## src/rtl/operand_fetch.sv

```systemverilog
// Operand-fetch stage: register-file read, operand capture into an output register for execute,
// and an optional per-register busy scoreboard enabled by OPFETCH_SCOREBOARD_EN.
module operand_fetch #(
    parameter int unsigned XLEN = 32,
    parameter int unsigned OP_W = 8
) (
    input  logic            clk,
    input  logic            reset,
    input  logic            in_valid,
    output logic            in_ready,
    input  logic [4:0]      in_rs1,
    input  logic [4:0]      in_rs2,
    input  logic [4:0]      in_rd,
    input  logic            in_rd_en,
    input  logic [XLEN-1:0] in_imm,
    input  logic [OP_W-1:0] in_op,
    output logic [4:0]      rf_rdAddrA,
    output logic [4:0]      rf_rdAddrB,
    input  logic [XLEN-1:0] rf_rdDataA,
    input  logic [XLEN-1:0] rf_rdDataB,
    input  logic            wb_valid,
    input  logic [4:0]      wb_rd,
    output logic            out_valid,
    input  logic            out_ready,
    output logic [XLEN-1:0] out_a,
    output logic [XLEN-1:0] out_b,
    output logic [XLEN-1:0] out_imm,
    output logic [OP_W-1:0] out_op,
    output logic [4:0]      out_rd,
    output logic            out_rd_en,
    output logic [31:0]     sb_busy
);
    localparam int unsigned NREG = 32;

    logic [NREG-1:0] sb_q;
    logic            hazard;
    logic            accept;

    assign rf_rdAddrA = in_rs1;
    assign rf_rdAddrB = in_rs2;

`ifdef OPFETCH_SCOREBOARD_EN
    logic [NREG-1:0] sb_next;
    logic            rs1_haz;
    logic            rs2_haz;
    logic            waw_haz;

    // A writeback landing this cycle resolves the hazard via the register-file bypass.
    always_comb begin
        rs1_haz = (in_rs1 != 5'd0) && sb_q[in_rs1] && !(wb_valid && (wb_rd == in_rs1));
        rs2_haz = (in_rs2 != 5'd0) && sb_q[in_rs2] && !(wb_valid && (wb_rd == in_rs2));
        waw_haz = in_rd_en && (in_rd != 5'd0) && sb_q[in_rd] && !(wb_valid && (wb_rd == in_rd));
        hazard  = rs1_haz || rs2_haz || waw_haz;
    end

    // Clear on writeback first, then set on issue so a same-register collision leaves the bit set.
    always_comb begin
        sb_next = sb_q;
        if (wb_valid) begin
            sb_next[wb_rd] = 1'b0;
        end
        if (accept && in_rd_en && (in_rd != 5'd0)) begin
            sb_next[in_rd] = 1'b1;
        end
    end

    always_ff @(posedge clk) begin
        if (reset) begin
            sb_q <= '0;
        end else begin
            sb_q <= sb_next;
        end
    end
`else
    logic unused_wb;

    assign unused_wb = &{1'b0, wb_valid, wb_rd};
    assign hazard    = 1'b0;
    assign sb_q      = '0;
`endif

    assign in_ready = (!out_valid || out_ready) && !hazard;
    assign accept   = in_valid && in_ready;
    assign sb_busy  = sb_q;

    // Output pipeline register; data holds its last value after a drain.
    always_ff @(posedge clk) begin
        if (reset) begin
            out_valid <= 1'b0;
            out_a     <= '0;
            out_b     <= '0;
            out_imm   <= '0;
            out_op    <= '0;
            out_rd    <= '0;
            out_rd_en <= 1'b0;
        end else if (accept) begin
            out_valid <= 1'b1;
            out_a     <= (in_rs1 == 5'd0) ? '0 : rf_rdDataA;
            out_b     <= (in_rs2 == 5'd0) ? '0 : rf_rdDataB;
            out_imm   <= in_imm;
            out_op    <= in_op;
            out_rd    <= in_rd;
            out_rd_en <= in_rd_en;
        end else if (out_ready) begin
            out_valid <= 1'b0;
        end
    end
endmodule

```

## config.mk

```make
export PLATFORM = asap7
export DESIGN_NAME = operand_fetch
export DESIGN_NICKNAME = d
export VERILOG_FILES = /design/src/rtl/operand_fetch.sv
export SDC_FILE = /design/constraint.sdc
export NUM_CORES = 1
export LEC_CHECK = 0
export ABC_AREA = 0
export BUFFER_PORTS_ARGS = -buffer_cell BUFx2_ASAP7_75t_R
export CAP_MARGIN = 20
export CELL_PAD_IN_SITES_DETAIL_PLACEMENT = 0
export CELL_PAD_IN_SITES_GLOBAL_PLACEMENT = 2
export CORE_MARGIN = 1
export CORE_UTILIZATION = 27
export CORNER = BC
export CTS_CLUSTER_DIAMETER = 40
export DETAILED_ROUTE_END_ITERATION = 10
export PLACE_DENSITY_LB_ADDON = 0.12
export SETUP_SLACK_MARGIN = 2.0
export SYNTH_ARGS = -nofsm -noshare
export SYNTH_HDL_FRONTEND = slang
export SYNTH_SLANG_ARGS = --single-unit
```

## constraint.sdc

```tcl
# times in ps, capacitances in fF
create_clock -name clk -period 200 [get_ports clk]
set_clock_uncertainty 20 [all_clocks]
set_input_delay 50 -clock clk [delete_from_list [all_inputs] [get_ports clk]]
set_output_delay 50 -clock clk [all_outputs]
set_load 1 [all_outputs]
```

==> metrics, run 1 <==
most common cell after layout, fill and taps aside=BUFx2; Sw Pwr=460 uW; final period utilization=98.7%; Largest stage delay, worst path=43 ps; final hold vios=0; # Max-Cap Violations=0; CTS tree=done; initial core utilization=27.4%; Rel. slew slack=87.9%; post-synth cell types=14; H-tree lvl count=3; PD cells=19600 nW/um^2; CTS clk-pin slew, worst paths=23 ps; status=complete, no violations; Area Growth Syn to Fin=37.4%; via count=5837; Final Util=37.7%; register area=32.4 sq um; ant diodes=0; Pint=1.36 mW; Setup CP Type=reg2out; Comb power frac=21.3%; Peak VDD IR=5610 uV; Final Net Count=961; yosys warns=1; Critical Path Sink Type=output pin; GP Congestion=0.534; RSZ-0062 raised after global routing=yes; CP required=130 ps; global route overflow=0; Worst Hold Class=in2reg; Worst EP arrival=127 ps; full die area=318 sq um; Slowest cell on crit path=DFFHQNx1; WL/cell=2.00 um; port buffer count=245; cell area after synthesis=67.7 sq um; TNS Setup=0 ps; largest net degree at the start of global routing=36; number of global-route vias before repair=5682; core area=247 sq um; LEAKAGE=55.8 nW; max-slew violation count=0; chip width=17.8 um; Fillers=1298; Clk pwr share=28.3%; sw frac=25.3%; CTS Buf Count=9; final WL=1900 um; # rows=58; FF+latch count, synth=111; crit path cell chain=OR2x2, BUFx3; dpl cells=867; io pins=284; Avg Cell Area, Syn=0.125 sq um; fmax=5.07 GHz; Post-Layout Cell Count=951; Final ANT Viol Nets=0; DRC=0; Die H=17.8 um; Tightest Pin Transition=38.6 ps; footprint of the multi-input gates=23.1 sq um; CTS Buffer Depth=2; hpwl dp=1430 um; part of the power in registers=50.4%; insertion delay of the later-clocked pin in the worst-skew pair=49 ps; crit path max fanout=3; vias per inst=6.14; first-pass GRT wire length=2890 um; Root Driver=BUFx4; crit path launch type=flip-flop; Total Routing Usage GR=7.04%; initial DRC count=91; fin crit period=197 ps; cells after synthesis=542; Setup Viol. Count Final=0; Initial DRT Pass Iterations=3; Seq/Total Area, Yosys=47.8%; clock tree sinks=111; most frequent cells in the layout=311 x BUFx2, 111 x INVx1, 111 x DFFHQNx1; ratio of cells with drive above 1 in the final layout=53.8%
[path summary, 6_finish.rpt]
path / startpoint / end / slack [ps] / cells after the start
max reg2reg: out_valid / out_a[3] / 11 / 6
max: out_valid / in_ready / 3 / 2
min: in_valid / out_valid / 6 / 4
min reg2reg: out_a[9] / out_a[9] / 26 / 2
[cell usage after synthesis]
library cell / instances / area, sq um
TIELOx1: 1 / 0.0437
INVx1: 113 / 4.94
OAI21x1: 1 / 0.117
AOI21x1: 1 / 0.117
OA21x2: 1 / 0.102
AND3x1: 64 / 5.60
OR5x1: 2 / 0.233
BUFx6f: 7 / 1.02
BUFx3: 6 / 0.525
OR2x2: 47 / 4.11
DFFHQNx1: 111 / 32.4
OA211x2: 46 / 5.37
AO32x1: 64 / 7.46
BUFx2: 78 / 5.69
[metal layers]
metal | wire, um | share of wire [%] | global-route usage, % | up-vias
M7 | 0 | 0 | 0 | -
M6 | 0 | 0 | 0 | 0
M5 | 131 | 6.9 | 2.83 | 0
M4 | 236 | 12 | 4.42 | 148
M3 | 809 | 43 | 12.6 | 414
M2 | 720 | 38 | 15.1 | 2949
M1 | - | - | - | 2326
[layout make-up]
cell class / count / area share [%]
flip-flops and latches: 111 / 34.8
repair buffers: 338 / 27.7
multi-input cells: 226 / 24.8
inverters: 113 / 5.35
well taps: 116 / 3.64
clock buffers: 14 / 2.04
tie cells: 32 / 1.50
clock inverters: 1 / 0.0784
[worst max-delay path: cells and delay by family, from the launching register on]
family	cells	cell delay, ps
buffers and inverters	1	14
DFF	1	43
and+or+nand+nor	1	21
[what timing repair did]
item,4_1_cts,5_1_grt
setup buffers,2,0
hold buffers,67,0
pin swaps,1,1
setup endpoints to repair,1,2
hold endpoints to repair,65,0
gates resized for setup,3,0
[through the flow]
stage	instance area [sq um]	total power, mW	setup slack (ps)	hold slack, ps
6_report	93.0	1.82	2.67	5.96
3_5_place_dp	85.9	1.31	5.08	25.7
5_1_grt	93.0	1.88	-3.47	4.22
4_1_cts	93.0	1.84	-0.833	3.82
2_1_floorplan	69.1	1.18	31.1	24.7
3_3_place_gp	85.9	1.31	6.97	25.7
[power by group through the flow]
stage / logic, mW / clock network, mW / registers (mW)
final: 0.389 / 0.515 / 0.917
after global routing: 0.411 / 0.554 / 0.919
after CTS: 0.392 / 0.532 / 0.917
after detailed placement: 0.359 / 0 / 0.949
after global placement: 0.357 / 0 / 0.949
after floorplan: 0.230 / 0 / 0.948
[logic make-up (layout without fill, tap and decap cells)]
group	Yosys count	after routing	share of synthesized area (%)
buf+inv	204	466	18.0
compound gates	113	113	19.4
other cells	1	32	0.0646
flops	111	111	47.8
simple gates	113	113	14.7
[state kept, by name, summed over array words and instances, names as in the netlist]
name	cells
out_valid	1
out_rd_en	1
out_b	32
out_op	8
out_imm	32
out_rd	5
out_a	32
Power figures use the tool's default switching activity.
==> run 2, diff against run 1 <==
Settings changed: BUFFER_PORTS_ARGS -buffer_cell BUFx2_ASAP7_75t_R to -buffer_cell BUFx4_ASAP7_75t_R, SETUP_SLACK_MARGIN 2.0 to 15.0.
==> metrics, run 2 (synthesized netlist as in run 1, its figures left out) <==
M3 Wirelength=791 um; status=complete, no violations; Final ANT Viol Nets=0; Largest regs=out_a: 32 flops, out_b: 32 flops, out_imm: 32 flops; RSZ-0062 raised after global routing=yes; CTS tree=done; Setup CP Type=reg2reg; initial DRC count=125; DRC=0; clock tree sinks=111; hold path start=rf_rdDataB[16]; final WL=1980 um; hpwl dp=1460 um; Clk pwr share=28.7%; initial core utilization=27.4%; Area Growth Syn to Fin=50.3%; Final Power=1.97 mW; Buf/Inv on CP=4; M2 Routed Length=721 um; most common cell after layout, fill and taps aside=BUFx4; CTS clk-pin slew, worst paths=26 ps; crit path launch type=flip-flop; max-slew violation count=0; WL/cell=2.14 um; R2R depth=7; Largest stage delay, worst path=42 ps; PD cells=19400 nW/um^2; Final Net Count=934; part of the power in registers=46.6%; M4 WL=279 um; CTS Buf Count=9; Pint=1.48 mW; io pins=284; first-pass GRT wire length=2910 um; Comb power frac=24.7%; CTS Buffer Depth=2; insertion delay of the later-clocked pin in the worst-skew pair=49 ps; full die area=318 sq um; sw frac=24.7%; Levels on crit path=7; final hold vios=0; port buffer count=245; crit path cell chain=BUFx3, BUFx3, OA21x2, BUFx6f, BUFx6f, AND3x1, AO32x1; Slowest cell on crit path=DFFHQNx1; Final Util=41.2%; Total Routing Usage GR=7.18%; dpl cells=866; Worst EP arrival=217 ps; fin crit period=195 ps; Tightest Pin Transition=60.8 ps; crit path max fanout=13; largest net degree at the start of global routing=41; final period utilization=97.6%; most frequent cells in the layout=142 x BUFx4, 111 x DFFHQNx1, 110 x BUFx4f; Worst Hold Class=in2reg; Setup Viol. Count Final=0; crit path from=out_valid; RR Startpoint=out_valid; Critical Path Sink Type=flip-flop; Peak VDD IR=5700 uV; core area=247 sq um; vias per inst=6.23; Die H=17.8 um; chip width=17.8 um; via count=5760; # rows=58; global route overflow=0; CP top delay family=buffers and inverters; Rel. slew slack=81.0%; # Max-Cap Violations=0; Worst Hold Slack=3.50 ps; GP Congestion=0.535; Post-Layout Cell Count=925; Initial DRT Pass Iterations=4; LEAKAGE=67.1 nW; ratio of cells with drive above 1 in the final layout=52.5%; Hold Path Cell Cnt=3; H-tree lvl count=3; fmax=5.12 GHz; ant diodes=0; Root Driver=BUFx4; CP required=222 ps; number of global-route vias before repair=5455; Sw Pwr=486 uW
-- run 2: cell count changes in the layout (fill, tap and decap cells not counted), moves of 2 or more --
cell | previous run | this run
BUFx3 | 15 | 30
BUFx4 | 9 | 142
INVx2 | 2 | 4
BUFx6f | 13 | 21
BUFx4f | 2 | 110
BUFx2 | 311 | 15
INVx1 | 111 | 109
BUFx12f | 0 | 5
-- run 2: timing repair --
| action | in CTS | in global routing |
|---|---|---|
| endpoints found under the hold margin | 1 | 11 |
| setup buffers | 8 | 17 |
| pin swaps | 1 | 2 |
| gates resized for setup | 115 | 18 |
| hold buffers | 3 | 11 |
| setup endpoints to repair | 112 | 209 |
| gates cloned | 0 | 4 |
-- run 2: worst register-to-register path: stages, from the launching register on --
cell and delay [ps]:
DFFHQNx1 42, BUFx3 16, BUFx3 13, OA21x2 21, BUFx6f 20, BUFx6f 18
AND3x1 20, AO32x1 18
-- run 2: layout make-up --
cell class,count,area (sq um)
fillers,1289,145
repair buffers,311,34.2
flip-flops and latches,111,32.4
multi-input cells,226,23.1
inverters,113,5.00
well taps,116,3.38
clock buffers,14,2.10
tie cells,32,1.40
clock inverters,2,0.175
-- run 2: metal layers --
layer,up-vias,global-route usage (%),share of wire (%)
M7,-,0,0
M6,0,0,0
M5,4,4.18,9.2
M4,162,5.22,14
M3,404,11.9,40
M2,2917,14.7,37
M1,2273,-,-
-- run 2: stage by stage --
step                setup TNS [ps]  cell area [sq um]  setup slack, ps
floorplan                        0               69.1             31.1
global placement                 0               93.2             4.11
detailed placement               0               93.2             3.61
CTS                              0               98.1             1.41
global route                 -6.26                102            -1.18
finish                           0                102             4.87
-- run 2: path summary, 6_finish.rpt --
kind	to	slack (ps)
worst max register to register	out_a[28]	5
worst max-delay path	out_a[28]	5
worst min register to register	out_a[9]	28
worst min-delay path	out_b[16]	3
-- run 2: power by group through the flow --
stage          Clock (mW)  Sequential (mW)  Combinational (mW)
6_report            0.565            0.917               0.487
5_1_grt             0.602            0.920               0.510
4_1_cts             0.581            0.917               0.458
3_5_place_dp            0            0.949               0.435
3_3_place_gp            0            0.949               0.433
2_1_floorplan           0            0.948               0.230
==> run 3, diff against run 2 <==
Settings changed: PLACE_DENSITY set to 0.91, PLACE_DENSITY_LB_ADDON 0.12 to not set.
==> metrics, run 3 (synthesized netlist as in run 1, its figures left out) <==
vias per inst=6.33; Rel. slew slack=85.9%; hpwl dp=1380 um; via count=5946; Initial DRT Pass Iterations=4; full die area=318 sq um; Setup Viol. Count Final=0; H-tree lvl count=3; Final Net Count=948; Buf/Inv on CP=1; Setup CP Type=reg2out; Peak VDD IR=6050 uV; DRC=0; number of global-route vias before repair=5370; WL/cell=2.13 um; final period utilization=99.3%; PD cells=19000 nW/um^2; Fillers=1235; fin crit period=199 ps; CTS clk-pin slew, worst paths=27 ps; CP required=130 ps; most common cell after layout, fill and taps aside=BUFx4; crit path cell chain=OR2x2, BUFx6f; Worst Hold Slack=3.24 ps; final WL=2000 um; largest net degree at the start of global routing=36; initial core utilization=27.4%; CTS tree=done; Worst Hold Class=in2reg; # rows=58; status=complete, no violations; max-slew violation count=0; # Max-Cap Violations=0; Die H=17.8 um; initial DRC count=125; global route overflow=0; CP top delay family=flip-flops; CTS Buf Count=9; pre-CTS WS=4.33 ps; DP Area=93.5 sq um; Post-Layout Cell Count=939; port buffer count=245; io pins=284; core area=247 sq um; Largest regs=out_a: 32 flops, out_b: 32 flops, out_imm: 32 flops; Slowest cell on crit path=DFFHQNx1; post-route setup slack=1.31 ps; GP Congestion=0.547; ratio of cells with drive above 1 in the final layout=53.2%; Total Routing Usage GR=6.90%; Root Driver=BUFx4; CTS Buffer Depth=2; Tightest Pin Transition=45.2 ps; Worst EP arrival=129 ps; crit path max fanout=3; chip width=17.8 um; Area Growth Syn to Fin=54.2%; Final ANT Viol Nets=0; Largest stage delay, worst path=44 ps; first-pass GRT wire length=2800 um; insertion delay of the later-clocked pin in the worst-skew pair=50 ps; cell area after layout=104 sq um; final hold vios=0; most frequent cells in the layout=142 x BUFx4, 111 x BUFx4f, 111 x DFFHQNx1; dpl cells=867; clock tree sinks=111; Critical Path Sink Type=output pin; fmax=5.03 GHz; LEAKAGE=69.6 nW; RSZ-0062 raised after global routing=yes; crit path launch type=flip-flop; ant diodes=0
run 3: cell count changes in the layout (fill, tap and decap cells not counted), sizes merged:
cell and delta:
BUF +12, INV +2
run 3: power by group:
group | switching [mW] | total (mW) | internal [mW]
clock network | 0.306 | 0.543 | 0.237
registers | 0.0162 | 0.917 | 0.901
logic | 0.189 | 0.518 | 0.329
run 3: repair_timing:
action / 4_1_cts / 5_1_grt
endpoints found under the setup margin: 112 / 190
gates resized for setup: 115 / 32
setup buffers: 13 / 18
hold buffers: 3 / 9
pin swaps: 1 / 50
hold endpoints to repair: 1 / 9
cloned: 0 / 13
run 3: path summary, 6_finish.rpt:
check                                   start        end  slack, ps  cells after the start
worst min-delay path            rf_rdDataB[4]   out_b[4]          3                      3
worst max register to register      out_valid  out_a[26]          8                      6
worst min register to register      out_b[30]  out_b[30]         28                      2
worst max-delay path                out_valid   in_ready          1                      2
run 3: area by class of cell:
class                   count  area (sq um)  share of cell area (%)
flip-flops and latches    111          32.4                    31.0
multi-input cells         226          23.1                    22.1
tie cells                  32          1.40                    1.34
inverters                 113          4.99                    4.78
well taps                 116          3.38                    3.24
clock inverters             4         0.394                   0.377
clock buffers              12          1.71                    1.63
repair buffers            325          37.0                    35.5
run 3: through the flow:
| step | total power [mW] | TNS (ps) | utilization, % |
|---|---|---|---|
| after floorplan | 1.18 | 0 | - |
| after global placement | 1.38 | 0 | 37.9 |
| after detailed placement | 1.39 | 0 | 37.9 |
| after CTS | 1.93 | -1.77 | 40.0 |
| after global routing | 2.04 | -9.93 | 42.3 |
| final | 1.98 | 0 | 42.3 |
run 3: metal layers:
layer / track usage, % / share of wire [%] / wire length, um / vias to the layer above
M1: - / - / - / 2301
M3: 10.8 / 39 / 774 / 454
M2: 15.4 / 39 / 784 / 3026
M6: 0 / 0 / 0 / 4
M7: 0 / 0 / 0 / -
M4: 4.76 / 15 / 295 / 157
M5: 3.76 / 7.3 / 147 / 4
run 3: tightest hold or removal path, stage by stage:
cell and delay (ps):
BUFx4 15, AND3x1 11, AO32x1 13
